### src/rtl/fetch_stage.sv
// Instruction fetch stage: drives the instruction memory handshake and
// fills the IF/ID register, with a one-entry skid buffer and redirect drain.
module fetch_stage #(
  parameter logic [31:0] RESET_PC = 32'h0000_0000
) (
  input  logic        clock,
  input  logic        reset,
  input  logic        stall,
  input  logic        branch_taken,
  input  logic [31:0] branch_target,
  output logic        imem_req,
  output logic [31:0] imem_addr,
  input  logic [31:0] imem_rdata,
  input  logic        imem_ready,
  output logic [63:0] ID,
  output logic        ID_valid
);

  typedef enum logic [1:0] {
    FETCH,
    HOLD,
    DRAIN
  } state_t;

  localparam logic [31:0] RST_PC = RESET_PC & ~32'd3;

  state_t      r_state, w_next;
  logic [31:0] r_pc, r_addr;
  logic [31:0] w_pc, w_addr;
  logic [31:0] w_tgt, w_inc;
  logic [63:0] r_id, r_skid;
  logic [63:0] w_id, w_skid;
  logic        r_valid, w_valid;

  assign w_tgt = branch_target & ~32'd3;
  assign w_inc = r_pc + 32'd4;

  always_comb begin
    w_next  = r_state;
    w_pc    = r_pc;
    w_addr  = r_addr;
    w_id    = r_id;
    w_valid = r_valid;
    w_skid  = r_skid;
    unique case (r_state)
      FETCH: begin
        if (branch_taken) begin
          w_pc    = w_tgt;
          w_valid = 1'b0;
          w_skid  = '0;
          // A response still in flight must be drained before redirecting
          if (imem_ready) w_addr = w_tgt;
          else            w_next = DRAIN;
        end else if (imem_ready) begin
          w_pc   = w_inc;
          w_addr = w_inc;
          if (stall) begin
            w_skid = {r_pc, imem_rdata};
            w_next = HOLD;
          end else begin
            w_id    = {r_pc, imem_rdata};
            w_valid = 1'b1;
          end
        end else if (!stall) begin
          w_valid = 1'b0;
        end
      end
      HOLD: begin
        if (branch_taken) begin
          w_pc    = w_tgt;
          w_addr  = w_tgt;
          w_valid = 1'b0;
          w_skid  = '0;
          w_next  = FETCH;
        end else if (!stall) begin
          w_id    = r_skid;
          w_valid = 1'b1;
          w_skid  = '0;
          w_next  = FETCH;
        end
      end
      DRAIN: begin
        w_valid = 1'b0;
        if (branch_taken) w_pc = w_tgt;
        if (imem_ready) begin
          w_addr = branch_taken ? w_tgt : r_pc;
          w_next = FETCH;
        end
      end
      default: w_next = FETCH;
    endcase
  end

  always_ff @(posedge clock) begin
    if (reset) begin
      r_state <= FETCH;
      r_pc    <= RST_PC;
      r_addr  <= RST_PC;
      r_id    <= '0;
      r_valid <= 1'b0;
      r_skid  <= '0;
    end else begin
      r_state <= w_next;
      r_pc    <= w_pc;
      r_addr  <= w_addr;
      r_id    <= w_id;
      r_valid <= w_valid;
      r_skid  <= w_skid;
    end
  end

  assign imem_req  = ~reset & (r_state != HOLD);
  assign imem_addr = r_addr;
  assign ID        = r_id;
  assign ID_valid  = r_valid;

endmodule

### config.mk
export PLATFORM = ihp-sg13g2
export DESIGN_NAME = fetch_stage
export DESIGN_NICKNAME = d
export VERILOG_FILES = /design/src/rtl/fetch_stage.sv
export SDC_FILE = /design/constraint.sdc
export NUM_CORES = 1
export LEC_CHECK = 0
export BUFFER_PORTS_ARGS = -buffer_cell sg13g2_buf_4
export CAP_MARGIN = 5
export CORE_ASPECT_RATIO = 1.1
export CORE_UTILIZATION = 45
export CTS_CLUSTER_SIZE = 8
export DETAILED_ROUTE_END_ITERATION = 10
export GPL_ROUTABILITY_DRIVEN = 0
export HOLD_SLACK_MARGIN = 0.12
export PLACE_DENSITY = 0.68
export SLEW_MARGIN = 20
export SYNTH_ARGS = -nofsm -noshare
export SYNTH_HDL_FRONTEND = slang
export SYNTH_SLANG_ARGS = --single-unit
### constraint.sdc
create_clock -name clock -period 1.25 [get_ports clock]
set_input_delay 0.25 -clock clock [delete_from_list [all_inputs] [get_ports clock]]
set_output_delay 0.25 -clock clock [all_outputs]
set_load 0.05 [all_outputs]
==> impl_metrics.json, run 1 <==
{
  "clkSlewWorstSetupHoldPaths_ns": 0.03,
  "place_hpwl_microns": 40700,
  "cp_cell_sequence": "and4_1, nand4_1, buf_4, buf_2, nor4_2, mux2_1, a221oi_1",
  "fin_setup_tns_ns": -2.28,
  "syn_to_final_growth_pct": 51.7,
  "h-tree-depth": 5,
  "crit_fanout": 3,
  "startpoint_type": "register",
  "antenna_found_initial": 0,
  "grt_max_degree": 17,
  "drc": 0,
  "io-pin-count": 167,
  "drv_cap": 0,
  "hold_viol": 0,
  "critPathCaptureType": "register",
  "max-clock-path-buffers": 3,
  "violations": "fanout limit, setup timing",
  "viasPerCell": 5.78,
  "rsz0062_at_grt": "true",
  "yosys_warnings": 1,
  "drtIter0Drc": 818,
  "status": "complete, but fails checks",
  "wl_metal2_microns": 27900,
  "fin_ws_ns": -0.119,
  "cts_made_buffers": 49,
  "crit_arrival_ns": 1.60,
  "setup_viol": 46,
  "timing.fmax_mhz": 730,
  "ys_ff_latch": 195,
  "synth.mux.area_fraction_pct": 2.24,
  "synth_area_per_cell_sq_um": 14.9,
  "finClkSkew_ns": 0.0131,
  "cpMaxStageDelayCell": "dfrbpq_2",
  "synth-seq-area-share_pct": 47.2,
  "finalNetCount": 2126,
  "final_common_cell": "buf_1",
  "cts_tree": "done",
  "synth_compound_area_share_pct": 17.8,
  "r2r-end": "imem_addr[23]",
  "root_buffer": "buf_8",
  "synth_cell_types": 34,
  "first_pass_iters": 5,
  "final_cell_mix": "buf_1 (227), buf_4 (196), tiehi (195), dfrbpq_1 (181), nor2_1 (154)",
  "wl_per_cell_microns": 26.2,
  "synth-simple-area-share_pct": 24.3,
  "min_from": "branch_target[19]",
  "grt_use_total_pct": 11.1,
  "coreArea_sq_mm": 0.0442,
  "die_y_microns": 257,
  "slew_headroom_pct": 90.2,
  "max_stage_delay_ns": 0.19,
  "globalRouteOverflowTotal": 0,
  "grt_pass1_vias": 11709,
  "dr_wl_metal3_microns": 22700,
  "ant_nets": 0,
  "taps": 0,
  "p_leak_nw": 1100,
  "cts.sink_count": 195,
  "stdcell_area_sq_mm": 0.0307,
  "hold_depth": 5,
  "clk_latency_ns": 0.38,
  "power_w": 0.0170,
  "criticalPathCategory": "register to register",
  "die_w_microns": 237,
  "hold_path_end": "imem_addr[19]",
  "hp-class": "input port to register",
  "insertedDiodeCount": 0,
  "min_period_ns": 1.37,
  "rr_startpoint": "r_pc[17]",
  "start_util_pct": 45.8,
  "portBuffers": 164,
  "drt_wl_total_microns": 53900,
  "drv_fanout": 1,
  "post_dp_cell_area_sq_mm": 0.0261,
  "via_count": 11913,
  "rrSetupSlack_ns": -0.12,
  "grt_pass1_wl_microns": 79600,
  "nFillCells": 2097,
  "peakVddDrop_v": 0.0119,
  "rows": 58,
  "synth_comb_area_leader": "simple AND/OR/NAND/NOR gates",
  "dieArea_sq_mm": 0.0611,
  "drv_slew": 0,
  "metal4_length_microns": 3180,
  "synthXorXnorAreaFrac_pct": 0.430,
  "syn_inst": 1355,
  "drive_gt1_share_pct": 30.9,
  "r2r_cells": 7,
  "power_density_mw_per_mm2": 553,
  "required_ns": 1.48,
  "syn_area_sq_mm": 0.0202,
  "period_share_pct": 110,
  "tightest_slew_ns": 0.247
}
state kept, by name, summed over array words and instances, names as in the netlist:
| register | cells |
|---|---|
| ID_valid | 1 |
| r_state | 2 |
| ID | 64 |
| r_pc | 32 |
| imem_addr | 32 |
| r_skid | 64 |
cell type report:
type,count,area [sq um],share of cell area (%)
clock inverters,3,16.3,0.0532
tie cells,195,1420,4.61
clock buffers,51,1520,4.95
inverters,24,131,0.425
repair buffers,611,7870,25.6
multi-input cells,981,10200,33.2
flip-flops and latches,195,9580,31.2
through the flow:
step,instances,utilization (%),hold WS (ns),worst slack [ns]
CTS,2024,65.0,0.121,-0.0760
global route,2060,69.5,0.125,-0.222
global placement,1906,59.1,0.284,-0.105
finish,2060,69.5,0.147,-0.119
floorplan,1549,-,0.273,-0.00434
detailed placement,1906,59.1,0.287,-0.131
cell usage after synthesis (all sizes together):
cell type  number  area [sq um]
nand3b          5          63.5
nand4          20           218
nor2b           5          45.4
and4           12           174
nor3           54           497
nor2          189          1380
or4             1          14.5
dfrbpq        195          9550
tiehi           1          7.26
o21ai          96           871
xnor2           5          72.6
and2           17           154
or2            15           136
nand2b         60           544
inv            24           131
nand2         165          1200
a22oi          39           423
or3             2          25.4
nand3          21           191
mux2           25           454
and3            5          63.5
a221oi         38           552
a21oi         171          1550
nor4           18           218
xor2            1          14.5
buf           154          1480
a21o           17           216
layer usage:
metal / vias to the layer above / track usage, % / part of all wire (%)
Metal5: - / 0 / 0.17
Metal3: 452 / 17.4 / 42
Metal4: 10 / 0.500 / 5.9
Metal2: 5410 / 27.4 / 52
Metal1: 6041 / - / -
power breakdown:
| part | total (W) | internal [W] | switching (W) |
|---|---|---|---|
| clock | 0.00581 | 0.00383 | 0.00199 |
| sequential | 0.00890 | 0.00879 | 0.000115 |
| combinational | 0.00228 | 0.000996 | 0.00128 |
worst max path at each step:
stage | startpoint | to | cells after the start
global placement | branch_taken | imem_addr[18] | 6
floorplan | r_pc[4] | imem_addr[31] | 7
global route | r_pc[2] | imem_addr[31] | 7
detailed placement | r_pc[5] | r_pc[25] | 6
CTS | r_pc[2] | r_pc[28] | 7
finish | r_pc[17] | imem_addr[23] | 7
worst max-delay path: cells and delay by family, from the launching register on:
family                 cells  cell delay (ns)
AOI/OAI and AO/OA          1             0.12
buffers and inverters      2             0.22
DFF                        1             0.19
muxes                      1             0.19
and+or+nand+nor            3             0.51
cell families after synthesis:
group,Yosys count
AO/OA/AOI/OAI,361
XOR/XNOR,6
buffers and inverters,178
flip-flops,195
multiplexers,25
other,1
AND/OR/NAND/NOR,589
repair_timing:
action	CTS	global route
pin swaps	49	117
setup buffers	30	37
hold buffers	35	5
setup endpoints to repair	91	185
gates cloned	0	0
gates resized for setup	67	276
endpoints found under the hold margin	45	7
Power figures use the tool's default switching activity.
==> run 2, diff against run 1 <==
==> constraint.sdc (replaced) <==
create_clock -name clock -period 1.25 [get_ports clock]
set_input_delay 0.25 -clock clock [delete_from_list [all_inputs] [get_ports clock]]
set_output_delay 0.25 -clock clock [all_outputs]
set_load 0.005 [all_outputs]
==> run 2 against run 1 <==
The run still ends with fanout limit, setup timing unresolved. Cell count shrank 1.1%. First-iteration DRC count grew 0.49%. Sequential cell count is the same. Global-route usage is essentially flat. Non-clock buffer count shrank 23. Hold slack lost 0.011 ns. Count of clock-buffer cells in the layout is the same. Via count grew 1.1%. Setup slack lost 0.020 ns. Maximum frequency shrank 1.4%. Clock power is essentially flat. Combinational power shrank 9.6%. Highest routed layer unchanged.
==> impl_metrics.json, run 2 (same netlist as run 1, synthesis figures left out) <==
{
  "place_hpwl_microns": 40800,
  "rsz0062_at_grt": "true",
  "grt_pass1_wl_microns": 79900,
  "clkPwrFrac_pct": 34.8,
  "tightest_slew_ns": 0.246,
  "insertedDiodeCount": 0,
  "globalRouteOverflowTotal": 0,
  "switching_share_pct": 18.7,
  "syn_to_final_growth_pct": 49.5,
  "ant_nets": 0,
  "criticalPathCategory": "register to register",
  "grt_pass1_vias": 11911,
  "crit_arrival_ns": 1.63,
  "comb_power_share_pct": 12.2,
  "period_share_pct": 111,
  "cp_top_family": "simple AND/OR/NAND/NOR gates",
  "portBuffers": 164,
  "max-clock-path-buffers": 3,
  "cts_made_buffers": 49,
  "grt_max_degree": 17,
  "io-pin-count": 167,
  "via_count": 12047,
  "finalNetCount": 2103,
  "critPathCaptureType": "register",
  "clkSlewWorstSetupHoldPaths_ns": 0.03,
  "drt_wl_total_microns": 54600,
  "taps": 0,
  "min_period_ns": 1.39,
  "drc": 0,
  "crit_fanout": 4,
  "wl_per_cell_microns": 26.8,
  "drv_fanout": 1,
  "final_common_cell": "buf_1",
  "cts_tree": "done",
  "die_w_microns": 237,
  "startpoint_type": "register",
  "p_leak_nw": 1130,
  "rows": 58,
  "hp-class": "input port to register",
  "finClkSkew_ns": 0.00650,
  "power_density_mw_per_mm2": 555,
  "root_buffer": "buf_8",
  "die_y_microns": 257,
  "drv_slew": 0,
  "cpMaxStageDelayCell": "and4_2",
  "peakVddDrop_v": 0.00875,
  "grt_use_total_pct": 11.1,
  "max_stage_delay_ns": 0.23,
  "clk_latency_ns": 0.37,
  "slew_headroom_pct": 90.2,
  "sequentialPowerShare_pct": 53.0,
  "drive_gt1_share_pct": 26.4,
  "dieArea_sq_mm": 0.0611,
  "fin_ws_ns": -0.139,
  "hold_viol": 0,
  "cts.sink_count": 195,
  "power_switching_w": 0.00315,
  "setup_viol": 112,
  "timing.fmax_mhz": 720,
  "antenna_found_initial": 0,
  "fin_util_pct": 68.5,
  "first_pass_iters": 5,
  "hold_ws_ns": 0.136,
  "drv_cap": 0,
  "cp_cell_sequence": "and4_2, buf_1, nand4_1, buf_2, buf_1, nor4_2, mux2_1, a21oi_2",
  "coreArea_sq_mm": 0.0442,
  "internal_power_w": 0.0136,
  "violations": "fanout limit, setup timing",
  "h-tree-depth": 5,
  "crit_buf_inv": 3,
  "start_util_pct": 45.8,
  "crit_top_cell": "buf_1",
  "required_ns": 1.49,
  "status": "complete, but fails checks",
  "drtIter0Drc": 822,
  "viasPerCell": 5.91,
  "final_cell_mix": "buf_1 (213), tiehi (195), buf_4 (194), dfrbpq_1 (182), nor2_1 (167)"
}
==> run 2: cell count changes in the layout (fill, tap and decap cells not counted), sizes merged <==
cell,before,now
dlygate4sd3,40,37
buf,622,602
==> run 2: what timing repair did <==
item,4_1_cts,5_1_grt
setup buffers,30,30
hold buffers,33,4
setup endpoints to repair,90,179
pin swaps,47,76
endpoints found under the hold margin,45,8
gates cloned,0,0
resized for setup,82,208
==> run 2: path summary, 6_finish.rpt <==
check / from / endpoint / slack [ns] / cells past startpoint
max reg2reg: r_pc[10] / r_pc[19] / -0.14 / 8
max: r_pc[10] / r_pc[19] / -0.14 / 8
min: imem_rdata[13] / r_skid[13] / 0.14 / 4
min reg2reg: r_skid[31] / r_skid[31] / 0.30 / 2
==> run 2: power by group through the flow <==
stage | sequential (W) | clock [W] | combinational (W)
floorplan | 0.00892 | 0 | 0.000903
global placement | 0.00895 | 0 | 0.00165
detailed placement | 0.00896 | 0 | 0.00167
CTS | 0.00889 | 0.00588 | 0.00180
global route | 0.00891 | 0.00615 | 0.00222
finish | 0.00890 | 0.00583 | 0.00206
==> run 2: per-stage QoR <==
stage          instances  instance area [sq um]  setup slack (ns)   TNS, ns  total power, W
6_report            2037                  30300            -0.139     -6.11          0.0168
5_1_grt             2037                  30300            -0.193    -12.01          0.0173
4_1_cts             2004                  28700            -0.125     -1.23          0.0166
3_5_place_dp        1889                  25900            -0.534    -12.44          0.0106
3_3_place_gp        1885                  25900            -0.144     -5.02          0.0106
2_1_floorplan       1549                  21700          -0.00434  -0.00434         0.00983
==> run 2: tightest hold or removal path: cells and delay by family <==
kind,cells,cell delay [ns]
AOI/OAI and AO/OA,1,0.06
buffers and inverters,1,0.06
and+or+nand+nor,2,0.10
==> run 2: area by class of cell <==
cell class	instances	area, sq um
clock buffers	51	1520
clock inverters	3	16.3
fillers	2095	13900
inverters	24	131
multi-input cells	981	9750
flip-flops and latches	195	9580
tie cells	195	1420
repair buffers	588	7840
==> run 2: per-layer routing <==
metal | global-route usage (%) | routed length (microns) | vias up
Metal5 | 0 | 159 | -
Metal4 | 0.655 | 3190 | 18
Metal3 | 17.9 | 23500 | 493
Metal2 | 26.7 | 27800 | 5538
Metal1 | - | - | 5998
==> run 3, diff against run 2 <==
--- a/config.mk
+++ b/config.mk
@@ -5,7 +5,7 @@
 export SDC_FILE = /design/constraint.sdc
 export NUM_CORES = 1
 export LEC_CHECK = 0
-export BUFFER_PORTS_ARGS = -buffer_cell sg13g2_buf_4
+export BUFFER_PORTS_ARGS = -buffer_cell sg13g2_buf_2
 export CAP_MARGIN = 5
 export CORE_ASPECT_RATIO = 1.1
 export CORE_UTILIZATION = 45
==> run 3 against run 2 <==
The run still ends with fanout limit, setup timing unresolved. Clock skew down 0.00076 ns. Final area shrank 3.9%. Sequential share of layout area rose by 1.3 points. Routed wire length decreased by 2.9%. Largest power group unchanged.
==> impl_metrics.json, run 3 (same netlist as run 1, synthesis figures left out) <==
{
  "h-tree-depth": 5,
  "min_period_ns": 1.42,
  "ant_nets": 0,
  "rrSetupSlack_ns": -0.17,
  "r2r_cells": 10,
  "timing.fmax_mhz": 703,
  "drive_gt1_share_pct": 26.7,
  "setup_viol": 47,
  "criticalPathCategory": "register to register",
  "syn_to_final_growth_pct": 43.7,
  "clkSlewWorstSetupHoldPaths_ns": 0.03,
  "drc": 0,
  "grtUsagemetal3_pct": 17.7,
  "p_leak_nw": 1170,
  "nFillCells": 2153,
  "rr_startpoint": "r_pc[12]",
  "hold_depth": 5,
  "power_density_mw_per_mm2": 569,
  "r2r-end": "imem_addr[19]",
  "viasPerCell": 5.92,
  "peakVddDrop_v": 0.0169,
  "finalNetCount": 2105,
  "coreArea_sq_mm": 0.0442,
  "dieArea_sq_mm": 0.0611,
  "die_y_microns": 257,
  "fin_util_pct": 65.8,
  "startpoint_type": "register",
  "hold_path_end": "ID[19]",
  "place_ws_ns": -0.166,
  "violations": "fanout limit, setup timing",
  "grt_pass1_vias": 11736,
  "final_common_cell": "buf_2",
  "hold_viol": 0,
  "grt_util_metal2_pct": 26.2,
  "drv_fanout": 1,
  "wl_per_cell_microns": 26.0,
  "cp_cell_sequence": "and4_1, buf_2, buf_1, nand4_1, buf_4, buf_1, nor4_2, buf_2, mux2_1, a21oi_2",
  "drt_wl_total_microns": 53000,
  "place_hpwl_microns": 39500,
  "grt_max_degree": 17,
  "start_util_pct": 45.8,
  "dr_wl_metal3_microns": 23100,
  "regArea_sq_mm": 0.00958,
  "globalRouteOverflowTotal": 0,
  "portBuffers": 164,
  "crit_arrival_ns": 1.68,
  "period_share_pct": 114,
  "cp_top_family": "buffers and inverters",
  "status": "complete, but fails checks",
  "multi_input_area_sq_mm": 0.00974,
  "hold_ws_ns": 0.133,
  "min_from": "imem_rdata[19]",
  "cts_tree": "done",
  "rows": 58,
  "taps": 0,
  "grt_pass1_wl_microns": 78200,
  "grt_use_total_pct": 10.9,
  "busiest_layer": "Metal2",
  "first_pass_iters": 5,
  "finClkSkew_ns": 0.00574,
  "required_ns": 1.51,
  "crit_buf_inv": 5,
  "drv_slew": 0,
  "max_stage_delay_ns": 0.22,
  "cts.sink_count": 195,
  "max-clock-path-buffers": 3,
  "crit_fanout": 6,
  "fin_cells": 2039,
  "antenna_found_initial": 0,
  "final_cell_mix": "buf_2 (242), buf_1 (208), tiehi (195), dfrbpq_1 (180), nor2_1 (171)",
  "root_buffer": "buf_8",
  "tightest_slew_ns": 0.232,
  "drv_cap": 0,
  "die_w_microns": 237,
  "via_count": 12080,
  "critPathCaptureType": "register",
  "rsz0062_at_grt": "true",
  "io-pin-count": 167,
  "wl_metal2_microns": 26600,
  "drtIter0Drc": 858,
  "cpMaxStageDelayCell": "and4_1",
  "clk_latency_ns": 0.38,
  "hp-class": "input port to register",
  "insertedDiodeCount": 0,
  "slew_headroom_pct": 90.8,
  "grtUsagemetal4_pct": 0.430,
  "fin_ws_ns": -0.173,
  "metal4_length_microns": 3260,
  "dp.cells": 1876,
  "cts_made_buffers": 49
}
==> run 3: repair_timing <==
action                                 CTS  global route
setup buffers                           39            46
pin swaps                               61            96
setup endpoints to repair              101           187
endpoints found under the hold margin   38             5
hold buffers                            29             3
resized for setup                       84           200
==> run 3: area by class of cell <==
| type | count | share of cell area, % |
|---|---|---|
| clock inverter | 3 | 0.0561 |
| inverter | 24 | 0.455 |
| clock buffer | 51 | 5.22 |
| timing repair buffer | 590 | 23.0 |
| sequential | 195 | 32.9 |
| multi-input combinational | 981 | 33.5 |
| tie | 195 | 4.87 |
==> run 3: metrics by stage <==
stage / instance area [sq um] / setup TNS [ns] / total power [W]
2_1_floorplan: 21700 / -0.00434 / 0.00983
3_3_place_gp: 24800 / -6.76 / 0.0105
3_5_place_dp: 24800 / -9.88 / 0.0105
4_1_cts: 27500 / -2.95 / 0.0164
5_1_grt: 29100 / -8.49 / 0.0171
6_report: 29100 / -3.62 / 0.0166
==> run 3: per-layer routing <==
| metal | share of wire (%) | vias up |
|---|---|---|
| Metal5 | 0.049 | - |
| Metal4 | 6.1 | 9 |
| Metal3 | 44 | 511 |
| Metal2 | 50 | 5557 |
| Metal1 | - | 6003 |
==> run 3: worst max-delay path by stage <==
| stage | from | to | slack (ns) | cells past startpoint |
|---|---|---|---|---|
| 6_report | r_pc[12] | imem_addr[19] | -0.17 | 10 |
| 5_1_grt | r_pc[12] | imem_addr[19] | -0.23 | 10 |
| 3_3_place_gp | branch_taken | imem_addr[6] | -0.18 | 6 |
| 2_1_floorplan | r_pc[4] | imem_addr[31] | -0.004 | 7 |
| 3_5_place_dp | branch_taken | imem_addr[6] | -0.17 | 6 |
| 4_1_cts | r_state[1] | imem_req | -0.12 | 7 |
==> run 3: report_power, final <==
group | switching [W] | internal (W) | total [W]
Clock | 0.00197 | 0.00383 | 0.00580
Combinational | 0.00100 | 0.000870 | 0.00187
Sequential | 0.000106 | 0.00879 | 0.00889
Total | 0.00308 | 0.0135 | 0.0166
==> run 3: worst reg2reg max path, delay by kind of cell (launching register included) <==
family / cells / stage delay [ns]
AO/OA/AOI/OAI: 1 / 0.06
buffers and inverters: 5 / 0.50
AND/OR/NAND/NOR: 3 / 0.42
flip-flops: 1 / 0.21
multiplexers: 1 / 0.11
